File: src/rtl/alu_div_pkg.sv
// Shared types and constants for the iterative ALU divider.
// Optional b==0 fast path is selected with DIVIDER_ZERO_FAST_EN.
package alu_div_pkg;

   typedef enum logic [1:0] {
      OP_DIVU = 2'd0,
      OP_REMU = 2'd1,
      OP_DIVS = 2'd2,
      OP_REMS = 2'd3
   } op_t;

   typedef enum logic [1:0] {
      S_IDLE = 2'd0,
      S_RUN  = 2'd1,
      S_FIX  = 2'd2
   } state_t;

   localparam logic [63:0] DIV_ZERO_Q = '1;

endpackage

File: src/rtl/alu_divider_if.sv
// Request/response bundle between the execute stage and the divider.
// The CPU drives the master side; the divider is the slave.
interface alu_divider_if #(
   parameter int WIDTH = 32
) ();

   logic             start;
   logic [1:0]       op;
   logic [WIDTH-1:0] a;
   logic [WIDTH-1:0] b;
   logic [WIDTH-1:0] c;
   logic             busy;
   logic             done;
   logic             div_by_zero;
   logic             is_zero;
   logic             is_negative;

   modport master (
      output start, op, a, b,
      input  c, busy, done, div_by_zero, is_zero, is_negative
   );

   modport slave (
      input  start, op, a, b,
      output c, busy, done, div_by_zero, is_zero, is_negative
   );

endinterface

File: src/rtl/alu_divider_step.sv
// One radix-2 restoring division step, purely combinational.
module div_step #(
   parameter int WIDTH = 32
) (
   input  logic [WIDTH-1:0] rem_in,
   input  logic [WIDTH-1:0] q_in,
   input  logic [WIDTH-1:0] dvs,
   output logic [WIDTH-1:0] rem_out,
   output logic [WIDTH-1:0] q_out
);

   logic [WIDTH:0] sh;
   logic [WIDTH:0] diff;
   logic           ge;

   assign sh   = {rem_in, q_in[WIDTH-1]};
   assign diff = sh - {1'b0, dvs};
   // rem < dvs keeps sh < 2*dvs, so the borrow bit alone decides
   assign ge   = ~diff[WIDTH];

   always_comb begin
      rem_out = sh[WIDTH-1:0];
      q_out   = {q_in[WIDTH-2:0], 1'b0};
      if (ge) begin
         rem_out = diff[WIDTH-1:0];
         q_out   = {q_in[WIDTH-2:0], 1'b1};
      end
   end

endmodule

File: src/rtl/alu_divider.sv
// Iterative restoring divider beside the ALU: DIVU/REMU/DIVS/REMS.
// Define DIVIDER_ZERO_FAST_EN to finish b==0 requests in one cycle.
module alu_divider
   import alu_div_pkg::*;
#(
   parameter int WIDTH = 32
) (
   input logic         clk,
   input logic         reset,
   alu_divider_if.slave bus
);

   localparam int CW = $clog2(WIDTH) + 1;

   state_t           state;
   state_t           state_nx;
   logic [CW-1:0]    cnt;
   logic [WIDTH-1:0] quo;
   logic [WIDTH-1:0] rem;
   logic [WIDTH-1:0] dvs;
   logic [WIDTH-1:0] quo_nx;
   logic [WIDTH-1:0] rem_nx;
   logic [WIDTH-1:0] a_abs;
   logic [WIDTH-1:0] b_abs;
   logic [WIDTH-1:0] q_fin;
   logic [WIDTH-1:0] r_fin;
   logic [WIDTH-1:0] c_r;
   logic             q_neg;
   logic             r_neg;
   logic             sel_rem;
   logic             dbz;
   logic             dbz_r;
   logic             busy_r;
   logic             done_r;
   logic             accept;
   logic             fast;
   logic             pend;
   logic             b_zero;

   assign b_zero = (bus.b == '0);
   assign a_abs  = (bus.op[1] && bus.a[WIDTH-1]) ? -bus.a : bus.a;
   assign b_abs  = (bus.op[1] && bus.b[WIDTH-1]) ? -bus.b : bus.b;

   div_step #(.WIDTH(WIDTH)) u_step (
      .rem_in  (rem),
      .q_in    (quo),
      .dvs     (dvs),
      .rem_out (rem_nx),
      .q_out   (quo_nx)
   );

   always_ff @(posedge clk or posedge reset) begin
      if (reset) state <= S_IDLE;
      else       state <= state_nx;
   end

   always_comb begin
      state_nx = state;
      accept   = 1'b0;
      fast     = 1'b0;
      unique case (state)
         S_IDLE: begin
            if (bus.start && !pend) begin
               accept = 1'b1;
`ifdef DIVIDER_ZERO_FAST_EN
               if (b_zero) fast = 1'b1;
               else        state_nx = S_RUN;
`else
               state_nx = S_RUN;
`endif
            end
         end
         S_RUN: begin
            if (cnt == CW'(WIDTH - 1)) state_nx = S_FIX;
         end
         S_FIX:   state_nx = S_IDLE;
         default: state_nx = S_IDLE;
      endcase
   end

   // Divide-by-zero quotient is forced; the remainder path already yields a
   assign q_fin = dbz   ? DIV_ZERO_Q[WIDTH-1:0]
                : q_neg ? -quo : quo;
   assign r_fin = r_neg ? -rem : rem;

   always_ff @(posedge clk or posedge reset) begin
      if (reset) begin
         cnt     <= '0;
         quo     <= '0;
         rem     <= '0;
         dvs     <= '0;
         q_neg   <= 1'b0;
         r_neg   <= 1'b0;
         sel_rem <= 1'b0;
         dbz     <= 1'b0;
         dbz_r   <= 1'b0;
         busy_r  <= 1'b0;
         done_r  <= 1'b0;
         c_r     <= '0;
      end else begin
         done_r <= 1'b0;
         if (accept) begin
            quo     <= a_abs;
            rem     <= fast ? bus.a : '0;
            dvs     <= b_abs;
            q_neg   <= bus.op[1] & (bus.a[WIDTH-1] ^ bus.b[WIDTH-1]);
            r_neg   <= bus.op[1] & bus.a[WIDTH-1];
            sel_rem <= bus.op[0];
            dbz     <= b_zero;
            cnt     <= '0;
            busy_r  <= ~fast;
         end
         if (state == S_RUN) begin
            quo <= quo_nx;
            rem <= rem_nx;
            cnt <= cnt + 1'b1;
         end
         if (state == S_FIX) begin
            c_r    <= sel_rem ? r_fin : q_fin;
            dbz_r  <= dbz;
            done_r <= 1'b1;
            busy_r <= 1'b0;
         end
         if (pend) begin
            c_r    <= sel_rem ? rem : DIV_ZERO_Q[WIDTH-1:0];
            dbz_r  <= 1'b1;
            done_r <= 1'b1;
         end
      end
   end

`ifdef DIVIDER_ZERO_FAST_EN
   always_ff @(posedge clk or posedge reset) begin
      if (reset) pend <= 1'b0;
      else       pend <= fast;
   end
`else
   assign pend = 1'b0;
`endif

   assign bus.c           = c_r;
   assign bus.busy        = busy_r;
   assign bus.done        = done_r;
   assign bus.div_by_zero = dbz_r;
   assign bus.is_zero     = (c_r == '0);
   assign bus.is_negative = c_r[WIDTH-1];

endmodule

File: src/flat_wrapper.sv
// flat-port wrapper written by rule: the top's interface ports become plain ports
module alu_divider_flat import alu_div_pkg::*;
#(
   parameter int WIDTH = 32
)
  (clk, reset, bus_start, bus_op, bus_a, bus_b, bus_c, bus_busy, bus_done, bus_div_by_zero, bus_is_zero, bus_is_negative);
  alu_divider_if #(.WIDTH(WIDTH)) bus_i ();
  input logic clk;
  input logic reset;
  input wire logic [$bits(bus_i.start)-1:0] bus_start;
  input wire logic [$bits(bus_i.op)-1:0] bus_op;
  input wire logic [$bits(bus_i.a)-1:0] bus_a;
  input wire logic [$bits(bus_i.b)-1:0] bus_b;
  output wire logic [$bits(bus_i.c)-1:0] bus_c;
  output wire logic [$bits(bus_i.busy)-1:0] bus_busy;
  output wire logic [$bits(bus_i.done)-1:0] bus_done;
  output wire logic [$bits(bus_i.div_by_zero)-1:0] bus_div_by_zero;
  output wire logic [$bits(bus_i.is_zero)-1:0] bus_is_zero;
  output wire logic [$bits(bus_i.is_negative)-1:0] bus_is_negative;
  assign bus_i.start = bus_start;
  assign bus_i.op = bus_op;
  assign bus_i.a = bus_a;
  assign bus_i.b = bus_b;
  assign bus_c = bus_i.c;
  assign bus_busy = bus_i.busy;
  assign bus_done = bus_i.done;
  assign bus_div_by_zero = bus_i.div_by_zero;
  assign bus_is_zero = bus_i.is_zero;
  assign bus_is_negative = bus_i.is_negative;
  alu_divider #(.WIDTH(WIDTH)) u_core (.clk(clk), .reset(reset), .bus(bus_i));
endmodule
File: config.mk
export PLATFORM = asap7
export DESIGN_NAME = alu_divider_flat
export DESIGN_NICKNAME = d
export VERILOG_FILES = /design/src/rtl/alu_div_pkg.sv /design/src/rtl/alu_divider_if.sv /design/src/rtl/alu_divider_step.sv /design/src/rtl/alu_divider.sv /design/src/flat_wrapper.sv
export SDC_FILE = /design/constraint.sdc
export NUM_CORES = 1
export LEC_CHECK = 0
export BUFFER_PORTS_ARGS = -buffer_cell BUFx2_ASAP7_75t_R
export CORE_MARGIN = 1
export CORE_UTILIZATION = 50
export CORNER = TC
export DETAILED_ROUTE_END_ITERATION = 10
export MAX_ROUTING_LAYER = M5
export PLACE_DENSITY_LB_ADDON = 0.12
export SLEW_MARGIN = 20
export SYNTH_ARGS = -nofsm -noshare
export SYNTH_HDL_FRONTEND = slang
export SYNTH_SLANG_ARGS = --single-unit
File: constraint.sdc
# times in ps, capacitances in fF
create_clock -name clk -period 1346 [get_ports clk]
set_input_delay 67.3 -clock clk [delete_from_list [all_inputs] [get_ports clk]]
set_output_delay 67.3 -clock clk [all_outputs]
set_load 2 [all_outputs]
File: asap7_excerpts/config.mk
# From asap7/config.mk (excerpt)
# A value set with ?= is a default, which the design's own settings replace.
export DONT_USE_CELLS          = *x1p*_ASAP7* *xp*_ASAP7*
export DONT_USE_CELLS          += SDF* ICG*
export MIN_ROUTING_LAYER       ?= M2
export MIN_CLK_ROUTING_LAYER   ?= M4
export MAX_ROUTING_LAYER       ?= M7
File: asap7_excerpts/tech.lef
# From asap7/lef/asap7_tech_1x_201209.lef (excerpt)
LAYER M2
  TYPE ROUTING ;
  DIRECTION HORIZONTAL ;
  WIDTH 0.018 ;
  PITCH 0.045 0.036 ;
END M2
LAYER M3
  TYPE ROUTING ;
  DIRECTION VERTICAL ;
  PITCH 0.036 ;
  WIDTH 0.018 ;
END M3
LAYER M4
  TYPE ROUTING ;
  DIRECTION HORIZONTAL ;
  PITCH 0.048 ;
  WIDTH 0.024 ;
END M4
LAYER M5
  TYPE ROUTING ;
  DIRECTION VERTICAL ;
  PITCH 0.048 ;
  WIDTH 0.024 ;
END M5
LAYER M6
  TYPE ROUTING ;
  DIRECTION HORIZONTAL ;
  PITCH 0.064 ;
  WIDTH 0.032 ;
END M6
LAYER M7
  TYPE ROUTING ;
  DIRECTION VERTICAL ;
  PITCH 0.064 ;
  WIDTH 0.032 ;
  TYPE ROUTING ;
  DIRECTION VERTICAL ;
END M7
# From asap7/lef/asap7sc7p5t_28_R_1x_220121a.lef (excerpt)
SITE asap7sc7p5t
  CLASS CORE ;
  SIZE 0.054 BY 0.270 ;
END asap7sc7p5t
File: asap7_excerpts/setRC.tcl
# From asap7/setRC.tcl (excerpt)
# kohm/um and fF/um, for estimates until the routed wires are extracted.
set_layer_rc -layer M2 -resistance 4.62311E-02 -capacitance 1.84542E-01
set_layer_rc -layer M3 -resistance 3.63251E-02 -capacitance 1.53955E-01
set_layer_rc -layer M4 -resistance 2.03083E-02 -capacitance 1.89434E-01
set_layer_rc -layer M5 -resistance 1.93005E-02 -capacitance 1.71593E-01
set_layer_rc -layer M6 -resistance 1.18619E-02 -capacitance 1.76146E-01
set_layer_rc -layer M7 -resistance 1.25311E-02 -capacitance 1.47030E-01
set_wire_rc -signal -resistance 3.23151E-02 -capacitance 1.73323E-01
set_wire_rc -clock -resistance 5.13971E-02 -capacitance 1.44549E-01
File: asap7_excerpts/cells.lib
/* Excerpt of the cell library that the flow read, with its values unchanged. Cells: for some kinds
   of gate, the type with the most total area after synthesis of the first run. Some cells of the
   worst setup path after layout of the first run are included. Delay tables are given for some arcs
   of that path. Of an arc's conditions, only those that set its delay on the path are kept. Further
   tables are examples, with their first few index points only. Units and nominal conditions, the
   same in each file, are given once. Everything else is left out. */
/* asap7/lib/NLDM/asap7sc7p5t_AO_RVT_TT_nldm_211120.lib.gz */
library (asap7sc7p5t_AO_RVT_TT_nldm_211120) {
  delay_model : table_lookup;
  capacitive_load_unit (1,ff);
  leakage_power_unit : "1pW";
  time_unit : "1ps";
  voltage_unit : "1V";
  nom_temperature : 25;
  nom_voltage : 0.7;
  operating_conditions (PVT_0P7V_25C) {
    process : 1;
    temperature : 25;
    voltage : 0.7;
  }
  lu_table_template (delay_template_7x7_x1) {
    variable_1 : input_net_transition;
    variable_2 : total_output_net_capacitance;
  }
  cell (AO21x1_ASAP7_75t_R) {
    area : 0.08748;
    leakage_power () {
      value : 121.333;
    }
    pin (Y) {
      direction : output;
      function : "(A1 * A2) + (B)";
    }
    pin (A1) {
      direction : input;
      capacitance : 0.556025;
      rise_capacitance : 0.556025;
      fall_capacitance : 0.547479;
    }
    pin (A2) {
      direction : input;
      capacitance : 0.57002;
      rise_capacitance : 0.57002;
      fall_capacitance : 0.56961;
    }
    pin (B) {
      direction : input;
      capacitance : 0.570737;
      rise_capacitance : 0.56451;
      fall_capacitance : 0.570737;
    }
  }
  cell (AO32x1_ASAP7_75t_R) {
    area : 0.11664;
    pin (Y) {
      direction : output;
      function : "(A1 * A2 * A3) + (B1 * B2)";
      timing () {
        related_pin : "A3";
        timing_sense : positive_unate;
        timing_type : combinational;
        when : "(A1 * A2 * B1 * !B2)";
        cell_fall (delay_template_7x7_x1) {
          index_1 ("5, 10, 20, 40, 80, 160, 320");
          index_2 ("0.72, 1.44, 2.88, 5.76, 11.52, 23.04, 46.08");
          values ( \
            "29.8476, 33.2984, 38.9763, 49.0875, 68.1397, 105.643, 180.383", \
            "31.2542, 34.6926, 40.4249, 50.5347, 69.5734, 107.084, 181.827", \
            "33.9202, 37.3671, 43.119, 53.2238, 72.2815, 109.783, 184.532", \
            "39.0819, 42.5311, 48.2796, 58.3978, 77.4599, 114.929, 189.676", \
            "47.4396, 51.0664, 56.99, 67.2338, 86.3645, 123.878, 198.647", \
            "59.7563, 63.6549, 69.8468, 80.3318, 99.6069, 137.228, 211.989", \
            "78.2717, 82.5525, 89.1797, 100.038, 119.548, 157.238, 232.072" \
          );
        }
      }
    }
    pin (A1) {
      direction : input;
      capacitance : 0.502399;
      rise_capacitance : 0.498511;
      fall_capacitance : 0.502399;
    }
    pin (A2) {
      direction : input;
      capacitance : 0.416872;
      rise_capacitance : 0.416872;
      fall_capacitance : 0.413182;
    }
    pin (A3) {
      direction : input;
      capacitance : 0.465327;
      rise_capacitance : 0.465327;
      fall_capacitance : 0.461051;
    }
    pin (B1) {
      direction : input;
      capacitance : 0.443051;
      rise_capacitance : 0.443051;
      fall_capacitance : 0.443037;
    }
    pin (B2) {
      direction : input;
      capacitance : 0.401133;
      rise_capacitance : 0.401133;
      fall_capacitance : 0.395474;
    }
  }
}
/* asap7/lib/NLDM/asap7sc7p5t_OA_RVT_TT_nldm_211120.lib.gz */
library (asap7sc7p5t_OA_RVT_TT_nldm_211120) {
  cell (OA21x2_ASAP7_75t_R) {
    area : 0.10206;
    leakage_power () {
      value : 177.822;
    }
    pin (Y) {
      direction : output;
      function : "(A1 * B) + (A2 * B)";
    }
    pin (A1) {
      direction : input;
      capacitance : 0.554684;
      rise_capacitance : 0.547145;
      fall_capacitance : 0.554684;
    }
    pin (A2) {
      direction : input;
      capacitance : 0.584891;
      rise_capacitance : 0.583924;
      fall_capacitance : 0.584891;
    }
    pin (B) {
      direction : input;
      capacitance : 0.572654;
      rise_capacitance : 0.572654;
      fall_capacitance : 0.565111;
    }
  }
}
/* asap7/lib/NLDM/asap7sc7p5t_SEQ_RVT_TT_nldm_220123.lib */
library (asap7sc7p5t_SEQ_RVT_TT_nldm_220123) {
  lu_table_template (delay_template_7x7) {
    variable_1 : input_net_transition;
    variable_2 : total_output_net_capacitance;
  }
  power_lut_template (passive_power_template_7x1) {
    variable_1 : input_transition_time;
  }
  cell (DFFASRHQNx1_ASAP7_75t_R) {
    area : 0.37908;
    leakage_power () {
      value : 288.555;
    }
    pin (QN) {
      direction : output;
      function : "IQN";
      timing () {
        related_pin : "CLK";
        timing_sense : non_unate;
        timing_type : rising_edge;
        cell_rise (delay_template_7x7) {
          index_1 ("5, 10, 20, 40, 80, 160, 320");
          index_2 ("0.72, 1.44, 2.88, 5.76, 11.52, 23.04, 46.08");
          values ( \
            "51.286, 56.4726, 65.0016, 79.1087, 103.387, 149.391, 240.437", \
            "53.0107, 58.1956, 66.7304, 80.8384, 105.117, 151.12, 242.151", \
            "56.3661, 61.5683, 70.0939, 84.197, 108.496, 154.343, 245.679", \
            "61.9452, 67.1315, 75.668, 89.7751, 114.05, 160.054, 251.087", \
            "69.8395, 75.034, 83.5705, 97.6775, 121.97, 167.944, 259.157", \
            "80.5917, 85.7686, 94.3048, 108.414, 132.658, 178.637, 269.669", \
            "94.6007, 99.7828, 108.309, 122.414, 146.703, 192.672, 283.54" \
          );
        }
      }
    }
    pin (CLK) {
      direction : input;
      capacitance : 0.462899;
      rise_capacitance : 0.462899;
      fall_capacitance : 0.461096;
      internal_power () {
        when : "(!D * !RESETN * !SETN * !QN)";
        rise_power (passive_power_template_7x1) {
          index_1 ("5, 10");
          values ( \
            "0.267014, 0.264108" \
          );
        }
      }
    }
    pin (D) {
      direction : input;
      capacitance : 0.561679;
      rise_capacitance : 0.561679;
      fall_capacitance : 0.558755;
    }
    pin (RESETN) {
      direction : input;
      capacitance : 0.73979;
      rise_capacitance : 0.73979;
      fall_capacitance : 0.737324;
    }
    pin (SETN) {
      direction : input;
      capacitance : 1.07945;
      rise_capacitance : 1.07724;
      fall_capacitance : 1.07945;
    }
    ff (IQN,IQNN) {
      clear : "!SETN";
      clocked_on : "CLK";
      next_state : "!D";
      preset : "!RESETN";
    }
  }
}
/* asap7/lib/NLDM/asap7sc7p5t_SIMPLE_RVT_TT_nldm_211120.lib.gz */
library (asap7sc7p5t_SIMPLE_RVT_TT_nldm_211120) {
  lu_table_template (delay_template_7x7_x1) {
    variable_1 : input_net_transition;
    variable_2 : total_output_net_capacitance;
  }
  cell (NOR2x1_ASAP7_75t_R) {
    area : 0.08748;
    pin (Y) {
      direction : output;
      function : "(!A * !B)";
      timing () {
        related_pin : "B";
        timing_sense : negative_unate;
        timing_type : combinational;
        cell_fall (delay_template_7x7_x1) {
          index_1 ("5, 10, 20, 40, 80, 160, 320");
          index_2 ("0.72, 1.44, 2.88, 5.76, 11.52, 23.04, 46.08");
          values ( \
            "7.43746, 9.9339, 14.7059, 24.0768, 42.7838, 80.1094, 154.764", \
            "9.06089, 11.5417, 16.4448, 25.7787, 44.5342, 81.8424, 156.466", \
            "11.6821, 14.8341, 19.867, 29.299, 48.0189, 85.2409, 159.968", \
            "15.2783, 19.5744, 26.2043, 36.3938, 55.0684, 92.5107, 166.811", \
            "20.1884, 25.9605, 35.1044, 48.7026, 69.7167, 107.044, 181.205", \
            "26.9752, 34.8514, 47.2917, 66.0905, 94.0984, 135.964, 210.14", \
            "36.3657, 47.0843, 63.6853, 89.4632, 127.108, 184.665, 268.804" \
          );
        }
      }
    }
    pin (A) {
      direction : input;
      capacitance : 1.00136;
      rise_capacitance : 0.963743;
      fall_capacitance : 1.00136;
    }
    pin (B) {
      direction : input;
      capacitance : 1.01718;
      rise_capacitance : 1.01718;
      fall_capacitance : 1.01471;
    }
  }
  cell (XNOR2x2_ASAP7_75t_R) {
    area : 0.16038;
    leakage_power () {
      value : 236.537;
    }
    pin (Y) {
      direction : output;
      function : "(A * B) + (!A * !B)";
    }
    pin (A) {
      direction : input;
      capacitance : 0.972655;
      rise_capacitance : 0.968393;
      fall_capacitance : 0.972655;
    }
    pin (B) {
      direction : input;
      capacitance : 0.940348;
      rise_capacitance : 0.940348;
      fall_capacitance : 0.83577;
    }
  }
}
# Word-level counts from Yosys, hierarchy flattened
# Index checks and enable logic that the tools add are counted.
# Widths: inputs -> output; s select.
[word_totals] inputBits=69 out_inout_bits=37 wordCells=57 register_bits=143
[classes] n_addsub=6 n_mux=22 bitwise_logic=3 n_reduce_logical=8 eq_ne=5
[op_table] op="$mux 32" count=11
[op_table] op="$neg 32->32" count=4
[op_table] op="$logic_not 32->1" count=2
[op_table] op="$sub 33x32->33" count=1
[op_table] op="$mux 6" count=2
[op_table] op="$add 6x1->6 const B" count=1
[op_table] op="$eq 6x5->1 const B" count=1
[op_table] op="$mux 1" count=6
[op_table] op="$mux 2" count=2
[op_table] op="$pmux 2 s2" count=1
[op_table] op="$reduce_bool 2->1" count=2
[op_table] op="$and 1x1->1" count=2
[op_table] op="$eq 2x1->1 const B" count=1
[op_table] op="$eq 2x2->1 const B" count=1
[op_table] op="$logic_and 1x1->1" count=2
[op_table] op="$logic_not 2->1" count=1
[op_table] op="$ne 2x1->1 const B" count=1
[op_table] op="$ne 2x2->1 const B" count=1
[op_table] op="$reduce_and 2->1" count=1
[op_table] op="$xor 1x1->1" count=1

# Longest topological paths before layout
# Gate-level depths: netlist of the first run.
[depth] depth_word=4 ltp_mapped=14 mapped_depth_nobuf=13

# Cells and area by module
# A second synthesis of the first run with hierarchy kept.
[hier_totals] cells_unflattened=1578 area_unflattened_um2=198.244
[modules_own_cells] module="alu_divider" n_inst=1 seq_area_each_um2=54.208 area_per_inst_um2=145.990 cells_per_inst=1091
[modules_own_cells] module="div_step" n_inst=1 seq_area_each_um2=0.000 area_per_inst_um2=52.255 cells_per_inst=487

# Worst setup path before layout of the first run
# OpenSTA, ideal clock, no wires.
[synth_timing] kind="input port to flip-flop" start="input port bus_b[4]" end="register u_core.dbz" t_required_ps=1320.6 setup_time_ps=25.4 path_slack_ps=865.1 path_stages=10 arrival_ps=455.5 path_buffers=0 cell_sequence="OR5x1 OR4x1 OR4x1 OR3x1 OR3x1 OR3x1 OR2x2 OR3x1 OR3x1 OAI21x1"
[synth_between] elab_chain_len=1
[synth_rtl] item="start, declared" line="flat_wrapper.sv:13" rtl="input wire logic [$bits(bus_i.b)-1:0] bus_b;"
[synth_rtl] item="$logic_not 32->1" line="alu_divider.sv:40" rtl="assign b_zero = (bus.b == '0);"
[synth_rtl] item="end signal, assigned" line="alu_divider.sv:109" rtl="dbz <= b_zero;"
[synth_rtl] item="end, declared" line="alu_divider.sv:31" rtl="logic dbz;"
# Every way passes these cells.
# A chain may end at the register's enable or synchronous reset.

# Final worst setup path of the first run
[layout_timing] start="register u_core.rem[0]" end="register u_core.rem[24]"
[layout_between] elab_chain_len=3
[layout_rtl] item="start, declared" line="alu_divider.sv:19" rtl="logic [WIDTH-1:0] rem;"
[layout_rtl] item="start signal, assigned" line="alu_divider.sv:104" rtl="rem <= fast ? bus.a : '0;"
[layout_rtl] item="start signal, assigned" line="alu_divider.sv:115" rtl="rem <= rem_nx;"
[layout_rtl] item="$sub 33x32->33" line="alu_divider_step.sv:17" rtl="assign diff = sh - {1'b0, dvs};"
[layout_rtl] item="$mux 32" line="alu_divider_step.sv:24" rtl="if (ge) begin"
[layout_rtl] item="$mux 32" line="alu_divider.sv:113" rtl="if (state == S_RUN) begin"
# Every way passes these cells.

# The excerpt's cells in the synthesized netlist of the first run
[synth_cell_usage] cell_type="DFFASRHQNx1" count=143 area_um2=54.208
[synth_cell_usage] cell_type="XNOR2x2" count=137 area_um2=21.972
[synth_cell_usage] cell_type="OA21x2" count=90 area_um2=9.185
[synth_cell_usage] cell_type="AO21x1" count=102 area_um2=8.923
[synth_cell_usage] cell_type="AO32x1" count=33 area_um2=3.849
[synth_cell_usage] cell_type="NOR2x1" count=26 area_um2=2.274
[synth_cell_usage] cell_type="types not in the excerpt (32)" count=787 area_um2=76.253
[synth_cell_usage] cell_type="total" count=1318 area_um2=176.666

# Slew, load and delay along the final worst setup path of the first run
# Extracted parasitics: loads include the wires, and delays are computed at the effective capacitance, not at the whole load.
[layout_path_start] kind="flip-flop to flip-flop" launch_clk_at_ps=86.7
[layout_path_arcs] cell_type="DFFASRHQNx1" pins="CLK to QN" edge_in_out="rise to rise" input_wire_delay_ps=0.0 input_slew_ps=17.6 load_cap_fF=4.93 arc_delay_ps=79.2 t_out_ps=165.9
[layout_path_arcs] cell_type="INVx1" pins="A to Y" edge_in_out="rise to fall" input_wire_delay_ps=0.3 input_slew_ps=58.6 load_cap_fF=4.35 arc_delay_ps=34.5 t_out_ps=200.7
[layout_path_arcs] cell_type="FAx1" pins="A to CON" edge_in_out="fall to rise" input_wire_delay_ps=0.5 input_slew_ps=43.7 load_cap_fF=1.72 arc_delay_ps=38.1 t_out_ps=239.4
[layout_path_arcs] cell_type="INVx1" pins="A to Y" edge_in_out="rise to fall" input_wire_delay_ps=0.0 input_slew_ps=55.0 load_cap_fF=1.00 arc_delay_ps=16.8 t_out_ps=256.2
[layout_path_arcs] cell_type="MAJx2" pins="C to Y" edge_in_out="fall to fall" input_wire_delay_ps=0.1 input_slew_ps=18.8 load_cap_fF=2.19 arc_delay_ps=33.0 t_out_ps=289.3
[layout_path_arcs] cell_type="AO211x2" pins="A2 to Y" edge_in_out="fall to fall" input_wire_delay_ps=0.2 input_slew_ps=16.0 load_cap_fF=2.23 arc_delay_ps=28.4 t_out_ps=317.8
[layout_path_arcs] cell_type="NAND2x1" pins="B to Y" edge_in_out="fall to rise" input_wire_delay_ps=0.2 input_slew_ps=13.7 load_cap_fF=1.67 arc_delay_ps=15.4 t_out_ps=333.5
[layout_path_arcs] cell_type="OA21x2" pins="A1 to Y" edge_in_out="rise to rise" input_wire_delay_ps=0.0 input_slew_ps=23.6 load_cap_fF=2.60 arc_delay_ps=29.6 t_out_ps=363.2
[layout_path_arcs] cell_type="OA21x2" pins="A1 to Y" edge_in_out="rise to rise" input_wire_delay_ps=0.3 input_slew_ps=17.4 load_cap_fF=1.78 arc_delay_ps=25.8 t_out_ps=389.3
[layout_path_arcs] cell_type="AND3x1" pins="B to Y" edge_in_out="rise to rise" input_wire_delay_ps=0.1 input_slew_ps=13.6 load_cap_fF=5.98 arc_delay_ps=47.3 t_out_ps=436.6
[layout_path_arcs] cell_type="NOR2x1" pins="B to Y" edge_in_out="rise to fall" input_wire_delay_ps=1.2 input_slew_ps=59.7 load_cap_fF=15.91 arc_delay_ps=75.4 t_out_ps=513.3
[layout_path_arcs] cell_type="BUFx3" pins="A to Y" edge_in_out="fall to fall" input_wire_delay_ps=0.7 input_slew_ps=123.3 load_cap_fF=26.96 arc_delay_ps=69.8 t_out_ps=583.8
[layout_path_arcs] cell_type="AO32x1" pins="A3 to Y" edge_in_out="fall to fall" input_wire_delay_ps=9.2 input_slew_ps=78.3 load_cap_fF=0.62 arc_delay_ps=46.6 t_out_ps=639.6
[layout_path_arcs] cell_type="OR3x1" pins="C to Y" edge_in_out="fall to fall" input_wire_delay_ps=0.0 input_slew_ps=12.6 load_cap_fF=0.64 arc_delay_ps=29.2 t_out_ps=668.8
[layout_capture] arrival_ps=668.9 t_required_ps=1423.9 path_slack_ps=755.0

==> out/results.md, run 1 <==
| Group | Quantity | This run |
|---|---|---|
| clocking | H-Tree Depth | 4 |
| clocking | Clock root cell | BUFx4_ASAP7_75t_R |
| sta | Post-route clock skew | 6.53 ps |
| detailed routing | First DRT Iteration DRCs | 373 |
| clocking | Clock input transition at the sequential cells of the worst setup and hold paths | 18 ps |
| detailed routing | Via count | 13,143 |
| grt | Largest net degree at the start of global routing | 92 |
| placed design | Count of port buffers added during placement | 105 |
| die | Number of I/O pins | 106 |
| clocking | TritonCTS Sinks | 143 |
| yosys | Area share of xor/xnor cells in the synthesized design | 0.153 |
| yosys | Post-synthesis cell type with the largest combined area | DFFASRHQNx1_ASAP7_75t_R |
| yosys | Number of warnings issued by yosys | 1 |
| placed design | Placement-stage worst setup slack | 766 ps |
| detailed routing | Number of optimization iterations in the first detailed-route pass | 4 |
| grt | Total global routing overflow | 0 |
| yosys | Cell area after synthesis | 177 um^2 |
| layout | Number of antenna cells inserted | 0 |
| detailed routing | Number of remaining DRC errors | 0 |
| placed design | Global placer's final weighted congestion | 0.646 |
| setup path | Kind of cell with the highest combined delay on the critical path | simple AND/OR/NAND/NOR gates |
| yosys | Flip-flop and latch count after synthesis | 143 |
| detailed routing | Drt wl/cell | 2.37 um |
| yosys | Ys flop type | DFFASRHQNx1_ASAP7_75t_R |
| sta | Final setup violation count | 0 |
| setup path | Kind of critical path | reg2reg |
| sta | Transition time of the tightest slew-check pin | 211 ps |
| die | Die extent in x | 20.8 um |
| clocking | Cells resized by post-CTS repair | 0 |
| yosys | Share of the synthesized area in compound gates (AO/OA/AOI/OAI) | 0.266 |
| die | Initial cell density of the core | 0.506 |
| sta | Setup repair after global routing missed its margin | false |
| min path | Min-Delay Path Class | in2reg |
| sta | Worst relative slew slack | 0.339 |
| layout | Ratio of cells with drive above 1 in the final layout | 0.403 |
| layout | Layout net count | 1,584 |
| setup path | Max FO, Critical Path | 29 |
| grt | Tot GR Track Use | 0.144 |
| yosys | Arithmetic-cell share of the synthesized area counting full adders, half adders and majority gates | 0.0138 |
| run status | Outcome | finished clean |
| clocking | Number of buffers added by the clock tree synthesis step | 17 |
| yosys | Post-synth top area share | 0.307 |
| sta | Shortest clock period the worst path allows after layout | 591 ps |
| setup path | Data arrival, critical path | 669 ps |
| yosys | Combinational family with the most area after synthesis | compound AO/OA/AOI/OAI gates |
| detailed routing | Number of nets with antenna violations after detailed routing | 0 |
| yosys | Syn Inst Count | 1,318 |
| sta | Max Transition Viols Final | 0 |
| detailed routing | Total wire length | 3950 um |
| sta | Final setup TNS | 0 ps |
| yosys | Most frequent cell after synthesis | DFFASRHQNx1_ASAP7_75t_R |
| setup path | Worst path bufs/invs | 3 |
| detailed routing | Via-to-Cell Ratio | 7.89 |
| die | Number of cell rows | 69 |
| yosys | Async set-or-reset flop fraction in the synthesized netlist | 1.00 |
| setup path | Critical Path RT | 1424 ps |
| die | Die area | 433 um^2 |
| setup path | Startpoint type of the worst setup path | flip-flop |
| setup path | Worst-path cell chain | INVx1 > FAx1 > INVx1 > MAJx2 > AO211x2 > NAND2x1 > OA21x2 > OA21x2 > AND3x1 > NOR2x1 > BUFx3 > AO32x1 > OR3x1 |
| pwr | LEAKAGE | 143 nW |
| clocking | Max Buffers Root-to-Sink | 2 |
| layout | Final cell count without fillers | 1,665 |
| layout | Layout-stage area growth over the synthesis result | 11.1% |
| yosys | Ranking of synthesized cells by area | DFFASRHQNx1_ASAP7_75t_R, XNOR2x2_ASAP7_75t_R, OA21x2_ASAP7_75t_R, AO21x1_ASAP7_75t_R, AND2x2_ASAP7_75t_R |
| pwr | IR Drop Worst-Case VDD | 1880 uV |
| clocking | Clock tree from TritonCTS | built |
| placed design | Dpl cells | 1,625 |
| clocking | Clk Latency, worst-skew pair | 88 ps |
| placed design | Estimated wirelength of the detail-placed design | 3000 um |
| sta | Final Worst Setup Slack | 755 ps |
| setup path | CP max stage cell | DFFASRHQNx1_ASAP7_75t_R |
| yosys | Post-synth cell types | 38 |
| flow run | MaxCap Viol Count | 0 |
| pwr | Pwr dens | 5990 nW/um^2 |
| sta | Fin. Hold Viols | 0 |
| die | Die Y | 20.8 um |
| layout | Filler instances | 1,973 |
| pwr | Tot Pwr | 1.18 mW |
| setup path | Slowest Stage Delay on Critical Path | 79 ps |
| yosys | Post-Syn Area per Cell | 0.134 um^2 |
| yosys | Basic-gate share of the synthesized area counting and, or, nand and nor cells | 0.191 |
| sta | Fmax | 1690 MHz |
| die | Core area | 349 um^2 |
| sta | Share of the clock period used by the worst path | 0.439 |
| grt | Via count of the first global-routing pass | 11,530 |
| yosys | Register area share after synthesis | 0.307 |
| setup path | Capturing element type of the critical path | flip-flop |
| yosys | Leading cell types by count after synthesis | DFFASRHQNx1_ASAP7_75t_R, XNOR2x2_ASAP7_75t_R, INVx1_ASAP7_75t_R |
| grt | Global-route wire length before repair | 6140 um |
| layout | Post-layout util | 0.562 |
-- registers in the layout (all words and copies together) (netlist names) --
signal	cells
u_core.rem	32
u_core.bus.c	32
u_core.r_neg	1
u_core.sel_rem	1
u_core.bus.done	1
u_core.cnt	6
u_core.q_neg	1
u_core.dvs	32
u_core.bus.div_by_zero	1
u_core.dbz	1
u_core.bus.busy	1
u_core.quo	32
u_core.state	2
-- final timing paths --
path	slack [ps]	start	end	cells past startpoint
max in group asynchronous	1138	reset	u_core.rem[21]$_DFFE_PP0P_	6
setup reg to reg	755	u_core.rem[0]$_DFFE_PP0P_	u_core.rem[24]$_DFFE_PP0P_	13
setup / recovery	755	u_core.rem[0]$_DFFE_PP0P_	u_core.rem[24]$_DFFE_PP0P_	13
min in group asynchronous	17	reset	u_core.dvs[23]$_DFFE_PP0P_	4
hold / removal	7	bus_b[16]	u_core.dvs[16]$_DFFE_PP0P_	3
hold reg to reg	60	u_core.bus.c[12]$_DFFE_PP0P_	u_core.bus.c[12]$_DFFE_PP0P_	1
-- layout by cell type, fill, tap and decap left out, types with 24 or more instances in the layout --
cell type	synthesis	final
XNOR2x2_ASAP7_75t_R	137	137
DFFASRHQNx1_ASAP7_75t_R	143	143
OA21x2_ASAP7_75t_R	90	90
OAI21x1_ASAP7_75t_R	48	48
INVx1_ASAP7_75t_R	131	130
OR2x2_ASAP7_75t_R	27	27
NOR2x1_ASAP7_75t_R	26	26
NAND2x1_ASAP7_75t_R	56	56
AND4x1_ASAP7_75t_R	28	28
OA222x2_ASAP7_75t_R	32	32
XOR2x2_ASAP7_75t_R	32	32
OA211x2_ASAP7_75t_R	27	27
BUFx2_ASAP7_75t_R	87	108
OR3x1_ASAP7_75t_R	67	67
AO21x1_ASAP7_75t_R	102	102
AO221x1_ASAP7_75t_R	24	24
AND2x2_ASAP7_75t_R	86	86
AND3x1_ASAP7_75t_R	42	42
TIEHIx1_ASAP7_75t_R	1	143
AO32x1_ASAP7_75t_R	33	33
-- stage by stage --
stage	area (um^2)	hold slack, ps
after global routing	196	3.82
final	196	7.00
after CTS	195	0.0619
after floorplan	183	57.0
after global placement	189	59.8
after detailed placement	189	60.2
-- routing by layer --
metal / routed length, um / GRT usage / part of all wire / up-vias
M7: 0 / - / 0 / -
M6: 0 / - / 0 / 0
M5: 102 / 0.0260 / 0.026 / 0
M4: 337 / 0.0236 / 0.085 / 108
M3: 1970 / 0.225 / 0.50 / 725
M2: 1540 / 0.264 / 0.39 / 7385
M1: - / - / - / 4925
-- logic make-up (layout without fill, tap and decap cells) --
kind of cell               count (synthesis)  in the layout
and+or+nand+nor                          368            368
xor gates and xnor gates                 169            169
adders and majority gates                 18             18
buffers and inverters                    219            286
AOI/OAI and AO/OA                        400            400
DFF                                      143            143
other                                      1            143
-- power breakdown --
part	total [mW]	internal, mW	switching [mW]
sequential	0.300	0.203	0.0962
combinational	0.755	0.416	0.339
clock	0.121	0.0635	0.0575
-- worst register-to-register path: cells and delay by family (launching register included) --
kind / cells / stage delay [ps]
simple gates: 4 / 169
compound gates: 4 / 140
fa+ha+maj: 2 / 72
buf+inv: 3 / 122
flops: 1 / 79
-- cell type report --
class,instances,area [um^2],area share
clock buffers,20,3.82,0.0195
clock inverters,12,1.84,0.00936
inverters,132,5.83,0.0297
multi-input cells,955,110,0.562
flip-flops and latches,143,54.2,0.276
well taps,138,4.02,0.0205
tie cells,143,6.25,0.0319
repair buffers,122,10.0,0.0512
-- timing repair --
action,in CTS,in global routing
setup buffers,0,0
hold buffers,0,2
hold endpoints to repair,0,7
Power figures use the tool's default switching activity.
==> inputs of run 2 (changes only) <==
--- a/config.mk
+++ b/config.mk
@@ -5,6 +5,7 @@
 export SDC_FILE = /design/constraint.sdc
 export NUM_CORES = 1
 export LEC_CHECK = 0
+export ABC_AREA = 1
 export BUFFER_PORTS_ARGS = -buffer_cell BUFx2_ASAP7_75t_R
 export CORE_MARGIN = 1
 export CORE_UTILIZATION = 50
==> constraint.sdc (replaced) <==
# times in ps, capacitances in fF
create_clock -name clk -period 490 [get_ports clk]
set_input_delay 24.5 -clock clk [delete_from_list [all_inputs] [get_ports clk]]
set_output_delay 24.5 -clock clk [all_outputs]
set_load 2 [all_outputs]
==> out/results.md, run 2 <==
| Group | Quantity | This run | Delta |
|---|---|---|---|
| min path | Min-Delay Path Class | in2async | was in2reg |
| grt | Via count of the first global-routing pass | 14,057 | was 11,530 |
| pwr | IR Drop Worst-Case VDD | 5780 uV | was 1880 uV |
| sta | Final Worst Setup Slack | 47.8 ps | was 755 ps |
| clocking | Max Buffers Root-to-Sink | 2 | unchanged |
| grt | Total global routing overflow | 0 | unchanged |
| layout | Most used cells in the layout excluding fill and tap cells | BUFx2_ASAP7_75t_R, INVx1_ASAP7_75t_R, OAI21x1_ASAP7_75t_R | was DFFASRHQNx1_ASAP7_75t_R, TIEHIx1_ASAP7_75t_R, XNOR2x2_ASAP7_75t_R |
| pwr | Pwr dens | 17,700 nW/um^2 | was 5990 nW/um^2 |
| layout | Filler instances | 2,187 | was 1,973 |
| layout | Ratio of cells with drive above 1 in the final layout | 0.311 | was 0.403 |
| layout | Post-route design area | 229 um^2 | was 196 um^2 |
| grt | Global-route wire length before repair | 7310 um | was 6140 um |
| detailed routing | Total routed wire length on the M2 layer | 1860 um | was 1540 um |
| setup path | Worst path bufs/invs | 3 | unchanged |
| yosys | Post-synth cell types | 40 | was 38 |
| yosys | Number of warnings issued by yosys | 1 | unchanged |
| setup path | Crit-path most repeated cell | OAI21x1_ASAP7_75t_R |  |
| placed design | Global placer's final weighted congestion | 0.665 | was 0.646 |
| setup path | Kind of cell with the highest combined delay on the critical path | simple AND/OR/NAND/NOR gates | unchanged |
| yosys | Ys flop type | DFFASRHQNx1_ASAP7_75t_R | unchanged |
| setup path | Startpoint type of the worst setup path | flip-flop | unchanged |
| die | Initial cell density of the core | 0.508 | was 0.506 |
| detailed routing | Routed M3 length | 2300 um | was 1970 um |
| yosys | Flip-flop and latch count after synthesis | 143 | unchanged |
| detailed routing | Number of remaining DRC errors | 0 | unchanged |
| setup path | Capturing element type of the critical path | flip-flop | unchanged |
| placed design | Placement-stage worst setup slack | 51.5 ps | was 766 ps |
| detailed routing | Via count | 15,184 | was 13,143 |
| yosys | Most frequent cell after synthesis | INVx1_ASAP7_75t_R | was DFFASRHQNx1_ASAP7_75t_R |
| setup path | Max FO, Critical Path | 14 | was 29 |
| sta | Transition time of the tightest slew-check pin | 226 ps | was 211 ps |
| detailed routing | Total wire length | 4670 um | was 3950 um |
| detailed routing | M4 wire length | 432 um | was 337 um |
| sta | Final setup TNS | 0 ps | unchanged |
| die | Number of I/O pins | 106 | unchanged |
| clocking | H-Tree Depth | 4 | unchanged |
| layout | Layout-stage area growth over the synthesis result | 15.2% | was 11.1% |
| detailed routing | First DRT Iteration DRCs | 249 | was 373 |
| yosys | Async set-or-reset flop fraction in the synthesized netlist | 1.00 | unchanged |
| yosys | Post-synthesis cell type with the largest combined area | DFFASRHQNx1_ASAP7_75t_R | unchanged |
| sta | Setup repair after global routing missed its margin | false | unchanged |
| detailed routing | Number of nets with antenna violations after detailed routing | 0 | unchanged |
| flow run | MaxCap Viol Count | 0 | unchanged |
| yosys | Register area share after synthesis | 0.272 | was 0.307 |
| clocking | Number of buffers added by the clock tree synthesis step | 17 | unchanged |
| yosys | Post-Syn Area per Cell | 0.122 um^2 | was 0.134 um^2 |
| sta | Final setup violation count | 0 | unchanged |
| sta | Post-route clock skew | 6.81 ps | was 6.53 ps |
| placed design | Dpl cells | 1,983 | was 1,625 |
| setup path | Worst-path cell chain | INVx1 > NAND2x1 > FAx1 > INVx1 > NAND2x1 > AOI21x1 > NAND3x1 > AOI21x1 > OAI21x1 > NAND3x1 > NAND2x2 > BUFx3 > OAI21x1 > OAI21x1 | was INVx1 > FAx1 > INVx1 > MAJx2 > AO211x2 > NAND2x1 > OA21x2 > OA21x2 > AND3x1 > NOR2x1 > BUFx3 > AO32x1 > OR3x1 |
| layout | Most common library cell in the layout ignoring fill and taps | BUFx2_ASAP7_75t_R |  |
| die | Die Y | 21.9 um | was 20.8 um |
| sta | Shortest clock period the worst path allows after layout | 442 ps | was 591 ps |
| clocking | Clock root cell | BUFx4_ASAP7_75t_R | unchanged |
| yosys | Ranking of synthesized cells by area | DFFASRHQNx1_ASAP7_75t_R, OAI21x1_ASAP7_75t_R, XOR2x2_ASAP7_75t_R, NOR2x1_ASAP7_75t_R, AOI21x1_ASAP7_75t_R | was DFFASRHQNx1_ASAP7_75t_R, XNOR2x2_ASAP7_75t_R, OA21x2_ASAP7_75t_R, AO21x1_ASAP7_75t_R, AND2x2_ASAP7_75t_R |
| detailed routing | Via-to-Cell Ratio | 7.06 | was 7.89 |
| layout | Final cell count without fillers | 2,152 | was 1,665 |
| placed design | Estimated wirelength of the detail-placed design | 3640 um | was 3000 um |
| clocking | Clk Latency, worst-skew pair | 88 ps | about the same |
| sta | Share of the clock period used by the worst path | 0.903 | was 0.439 |
| detailed routing | Drt wl/cell | 2.17 um | was 2.37 um |
| layout | Number of antenna cells inserted | 0 | unchanged |
| setup path | Critical Path RT | 555 ps | was 1424 ps |
| clocking | Count of buffers added by post-CTS timing repair for setup | 0 | unchanged |
| setup path | Data arrival, critical path | 508 ps | was 669 ps |
| clocking | Clock input transition at the sequential cells of the worst setup and hold paths | 16 ps | was 18 ps |
| die | Die extent in x | 21.9 um | was 20.8 um |
| die | Number of cell rows | 73 | was 69 |
| yosys | Leading cell types by count after synthesis | INVx1_ASAP7_75t_R, OAI21x1_ASAP7_75t_R, NOR2x1_ASAP7_75t_R | was DFFASRHQNx1_ASAP7_75t_R, XNOR2x2_ASAP7_75t_R, INVx1_ASAP7_75t_R |
| pwr | LEAKAGE | 162 nW | was 143 nW |
| grt | Largest net degree at the start of global routing | 74 | was 92 |
| run status | Outcome | finished clean | unchanged |
| yosys | Syn Inst Count | 1,633 | was 1,318 |
| setup path | Slowest Stage Delay on Critical Path | 72 ps | was 79 ps |
| setup path | CP max stage cell | DFFASRHQNx1_ASAP7_75t_R | unchanged |
| setup path | Kind of critical path | reg2reg | unchanged |
| layout | Post-layout util | 0.585 | was 0.562 |
| sta | Fmax | 2260 MHz | was 1690 MHz |
| grt | Tot GR Track Use | 0.155 | was 0.144 |
| detailed routing | Number of optimization iterations in the first detailed-route pass | 4 | unchanged |
| die | Die area | 482 um^2 | was 433 um^2 |
| yosys | Post-synth top area share | 0.272 | was 0.307 |
| placed design | Placed standard-cell area | 214 um^2 | was 189 um^2 |
| yosys | Cell area after synthesis | 199 um^2 | was 177 um^2 |
| clocking | TritonCTS Sinks | 143 | unchanged |
| sta | Fin. Hold Viols | 0 | unchanged |
| sta | Max Transition Viols Final | 0 | unchanged |
| layout | Layout net count | 2,063 | was 1,584 |
| die | Core area | 392 um^2 | was 349 um^2 |
| sta | Worst relative slew slack | 0.292 | was 0.339 |
| placed design | Count of port buffers added during placement | 105 | unchanged |
| clocking | Clock tree from TritonCTS | built | unchanged |
==> run 2: path summary, 6_finish.rpt <==
check	startpoint	endpoint	slack, ps	depth (start not counted)
hold / removal	reset	u_core.quo[26]$_DFFE_PP0P_	3	4
min in group clk	bus_b[9]	u_core.dvs[9]$_DFFE_PP0P_	7	5
max in group asynchronous	reset	u_core.quo[30]$_DFFE_PP0P_	336	5
hold reg to reg	u_core.bus.c[16]$_DFFE_PP0P_	u_core.bus.c[16]$_DFFE_PP0P_	62	1
setup reg to reg	u_core.dvs[0]$_DFFE_PP0P_	u_core.rem[7]$_DFFE_PP0P_	48	14
setup / recovery	u_core.dvs[0]$_DFFE_PP0P_	u_core.rem[7]$_DFFE_PP0P_	48	14
==> run 2: kinds of logic (layout without fill, tap and decap cells) <==
| group | after synthesis | count (layout) | synth area share |
|---|---|---|---|
| other | 1 | 143 | 0.000220 |
| AOI/OAI and AO/OA | 507 | 507 | 0.280 |
| buffers and inverters | 307 | 538 | 0.0840 |
| DFF | 143 | 143 | 0.272 |
| xor gates and xnor gates | 142 | 142 | 0.115 |
| and+or+nand+nor | 531 | 531 | 0.247 |
| adders and majority gates | 2 | 2 | 0.00169 |
==> run 2: metal layers <==
layer  global-route usage  share of wire
M2                  0.291           0.40
M3                  0.242           0.49
M4                 0.0273          0.092
M5                 0.0189          0.017
M6                      -              0
M7                      -              0
==> run 2: worst min-delay path, delay by kind of cell <==
kind / cells / cell delay, ps
buffers and inverters: 4 / 106
==> run 2: power breakdown <==
part	internal (mW)	leakage [nW]	switching, mW
Sequential	0.592	23.9	0.211
Clock	0.173	7.09	0.161
Combinational	1.32	131	1.59
==> run 2: area by class of cell <==
type / count / area, um^2 / area share
Tie cell: 143 / 6.25 / 0.0273
Multi-Input combinational cell: 1182 / 128 / 0.558
Sequential cell: 143 / 54.2 / 0.236
Timing Repair Buffer: 267 / 20.3 / 0.0886
Clock inverter: 13 / 1.88 / 0.00820
Tap cell: 146 / 4.26 / 0.0186
Inverter: 239 / 10.6 / 0.0464
Clock buffer: 19 / 3.75 / 0.0163
==> run 2: through the flow <==
stage / hold WS [ps] / total power [mW]
finish: 3.02 / 4.05
global route: 1.36 / 4.21
CTS: 1.02 / 4.04
detailed placement: 50.2 / 3.69
global placement: 49.6 / 3.67
floorplan: 32.4 / 3.38
==> run 2: timing repair <==
action / 4_1_cts / 5_1_grt
gates resized for setup: 0 / 0
endpoints found under the hold margin: 137 / 1
hold buffers: 134 / 1
==> inputs of run 3 (changes only) <==
--- a/config.mk
+++ b/config.mk
@@ -8,7 +8,7 @@
 export ABC_AREA = 1
 export BUFFER_PORTS_ARGS = -buffer_cell BUFx2_ASAP7_75t_R
 export CORE_MARGIN = 1
-export CORE_UTILIZATION = 50
+export CORE_UTILIZATION = 56
 export CORNER = TC
 export DETAILED_ROUTE_END_ITERATION = 10
 export MAX_ROUTING_LAYER = M5
==> out/results.md, run 3 (same netlist as run 2, synthesis figures left out) <==
| Group | Quantity | This run | Delta |
|---|---|---|---|
| setup path | Max FO, Critical Path | 14 | unchanged |
| grt | Global-route wire length before repair | 7100 um | was 7310 um |
| min path | Min-Delay Path Class | in2async | unchanged |
| detailed routing | Number of optimization iterations in the first detailed-route pass | 4 | unchanged |
| layout | Post-layout util | 0.649 | was 0.585 |
| grt | Total global routing overflow | 0 | unchanged |
| die | Die Y | 20.8 um | was 21.9 um |
| sta | Worst hold margin | 3.46 ps | was 3.02 ps |
| setup path | Capturing element type of the critical path | flip-flop | unchanged |
| setup path | Critical Path RT | 556 ps | was 555 ps |
| clocking | H-Tree Depth | 4 | unchanged |
| clocking | TritonCTS Sinks | 143 | unchanged |
| sta | Shortest clock period the worst path allows after layout | 441 ps | was 442 ps |
| pwr | Power share of the clock group | 0.078 | was 0.082 |
| detailed routing | Routed M3 length | 2220 um | was 2300 um |
| pwr | Pwr dens | 17,800 nW/um^2 | was 17,700 nW/um^2 |
| detailed routing | Total routed wire length on the M2 layer | 1760 um | was 1860 um |
| detailed routing | M4 wire length | 457 um | was 432 um |
| die | Initial cell density of the core | 0.568 | was 0.508 |
| pwr | Combinational share of power | 0.722 | was 0.719 |
| die | Number of cell rows | 69 | was 73 |
| sta | Fmax | 2270 MHz | was 2260 MHz |
| sta | Post-route clock skew | 5.95 ps | was 6.81 ps |
| placed design | Dpl cells | 1,974 | was 1,983 |
| setup path | FF-to-FF Start | u_core.quo[31]$_DFFE_PP0P_ | was u_core.dvs[0]$_DFFE_PP0P_ |
| run status | Outcome | finished clean | unchanged |
| pwr | IR Drop Worst-Case VDD | 5590 uV | was 5780 uV |
| sta | Fin. Hold Viols | 0 | unchanged |
| setup path | Worst-case reg-to-reg path depth | 13 | was 14 |
| detailed routing | First DRT Iteration DRCs | 322 | was 249 |
| detailed routing | Via-to-Cell Ratio | 7.16 | was 7.06 |
| grt | Tot GR Track Use | 0.167 | was 0.155 |
| sta | Share of the clock period used by the worst path | 0.901 | was 0.903 |
| layout | Filler instances | 2,000 | was 2,187 |
| placed design | Count of port buffers added during placement | 105 | unchanged |
| setup path | Data arrival, critical path | 507 ps | was 508 ps |
| sta | Setup repair after global routing missed its margin | false | unchanged |
| detailed routing | Number of remaining DRC errors | 0 | unchanged |
| clocking | Count of buffers added by post-CTS timing repair for setup | 0 | unchanged |
| layout | Final cell count without fillers | 2,133 | was 2,152 |
| setup path | Startpoint type of the worst setup path | flip-flop | unchanged |
| sta | Final setup violation count | 0 | unchanged |
| sta | Final setup TNS | 0 ps | unchanged |
| detailed routing | Number of nets with antenna violations after detailed routing | 0 | unchanged |
| sta | Transition time of the tightest slew-check pin | 238 ps | was 226 ps |
| pwr | Sw power | 1.96 mW | about the same |
| die | Number of I/O pins | 106 | unchanged |
| clocking | Max Buffers Root-to-Sink | 2 | unchanged |
| pwr | LEAKAGE | 161 nW | was 162 nW |
| clocking | Clock input transition at the sequential cells of the worst setup and hold paths | 16 ps | about the same |
| setup path | End of the worst register-to-register path | u_core.rem[21]$_DFFE_PP0P_ | was u_core.rem[7]$_DFFE_PP0P_ |
| die | Die extent in x | 20.8 um | was 21.9 um |
| setup path | Kind of critical path | reg2reg | unchanged |
| clocking | Hold-fix buffer count after cts | 124 | was 134 |
| layout | Layout-stage area growth over the synthesis result | 14.3% | was 15.2% |
| layout | Ratio of cells with drive above 1 in the final layout | 0.307 | was 0.311 |
| layout | Layout net count | 2,054 | was 2,063 |
| clocking | Clock root cell | BUFx4_ASAP7_75t_R | unchanged |
| grt | Largest net degree at the start of global routing | 78 | was 74 |
| placed design | Estimated wirelength of the detail-placed design | 3560 um | was 3640 um |
| pwr | Share of total power consumed by net switching | 0.484 | was 0.485 |
| placed design | Global placer's final weighted congestion | 0.686 | was 0.665 |
| clocking | Cells resized by post-CTS repair | 0 | unchanged |
| layout | Most used cells in the layout excluding fill and tap cells | BUFx2_ASAP7_75t_R, INVx1_ASAP7_75t_R, OAI21x1_ASAP7_75t_R | unchanged |
| detailed routing | Drt wl/cell | 2.12 um | was 2.17 um |
| die | Core area | 350 um^2 | was 392 um^2 |
| detailed routing | Via count | 15,275 | was 15,184 |
| die | Die area | 435 um^2 | was 482 um^2 |
| clocking | Clk Latency, worst-skew pair | 88 ps | about the same |
| setup path | Reg2reg setup slack | 49 ps | was 48 ps |
| pwr | Design internal power | 2.08 mW | was 2.09 mW |
| grt | Via count of the first global-routing pass | 13,923 | was 14,057 |
| clocking | Clock tree from TritonCTS | built | unchanged |
| sta | Max Transition Viols Final | 0 | unchanged |
| flow run | MaxCap Viol Count | 0 | unchanged |
| sta | Worst relative slew slack | 0.257 | was 0.292 |
| detailed routing | Total wire length | 4530 um | was 4670 um |
| clocking | Number of buffers added by the clock tree synthesis step | 17 | unchanged |
| layout | Number of antenna cells inserted | 0 | unchanged |
| layout | Most common library cell in the layout ignoring fill and taps | BUFx2_ASAP7_75t_R | unchanged |
| pwr | Seq pwr share | 0.200 | was 0.198 |
[run 3: worst max path at each step]
stage,slack [ps],startpoint,endpoint,cells after the start
6_report,49,u_core.quo[31]$_DFFE_PP0P_,u_core.rem[21]$_DFFE_PP0P_,13
3_5_place_dp,52,u_core.quo[31]$_DFFE_PP0P_,u_core.rem[28]$_DFFE_PP0P_,13
3_3_place_gp,61,u_core.quo[31]$_DFFE_PP0P_,u_core.rem[23]$_DFFE_PP0P_,13
2_1_floorplan,79,reset,u_core.bus.busy$_DFFE_PP0P_,1
4_1_cts,51,u_core.quo[31]$_DFFE_PP0P_,u_core.rem[28]$_DFFE_PP0P_,13
5_1_grt,34,u_core.quo[31]$_DFFE_PP0P_,u_core.rem[23]$_DFFE_PP0P_,13
[run 3: critical path, cell delays in order (launching register included)]
cell and delay [ps]:
DFFASRHQNx1_ASAP7_75t_R 76, NAND2x1_ASAP7_75t_R 31, FAx1_ASAP7_75t_R 29, INVx1_ASAP7_75t_R 18, NAND2x1_ASAP7_75t_R 12, AOI21x1_ASAP7_75t_R 27, NAND3x1_ASAP7_75t_R 15, AOI21x1_ASAP7_75t_R 21
OAI21x1_ASAP7_75t_R 21, NAND3x1_ASAP7_75t_R 40, NAND2x2_ASAP7_75t_R 37, INVx3_ASAP7_75t_R 42, NOR2x1_ASAP7_75t_R 24, OAI21x1_ASAP7_75t_R 16
[run 3: per-layer routing]
layer  global-route usage  part of all wire  vias up
M6                      -                 0        0
M5                 0.0192             0.018        0
M1                      -                 -     5880
M3                  0.258              0.49      888
M7                      -                 0        -
M2                  0.314              0.39     8417
M4                 0.0314              0.10       90
[run 3: power groups by stage]
stage          clock network [mW]  logic, mW  registers [mW]
2_1_floorplan                   0       2.63           0.750
3_3_place_gp                    0       2.85           0.811
3_5_place_dp                    0       2.87           0.812
4_1_cts                     0.314       2.91           0.805
5_1_grt                     0.328       3.04           0.819
6_report                    0.314       2.92           0.808
[run 3: final cells by class]
cell class / instances / area (um^2) / area share
Multi-Input combinational cell: 1182 / 128 / 0.563
Tie cell: 143 / 6.25 / 0.0275
Clock buffer: 18 / 3.57 / 0.0157
Timing Repair Buffer: 258 / 19.6 / 0.0861
Sequential cell: 143 / 54.2 / 0.238
Clock inverter: 12 / 1.08 / 0.00475
Tap cell: 138 / 4.02 / 0.0177
Inverter: 239 / 10.6 / 0.0468
[run 3: per-stage QoR]
stage / instance area (um^2) / total power, mW / worst slack, ps
final: 227 / 4.04 / 48.8
after global routing: 227 / 4.19 / 34.2
after CTS: 227 / 4.03 / 50.7
after detailed placement: 213 / 3.69 / 52.3
after global placement: 213 / 3.66 / 61.2
after floorplan: 205 / 3.38 / 78.6
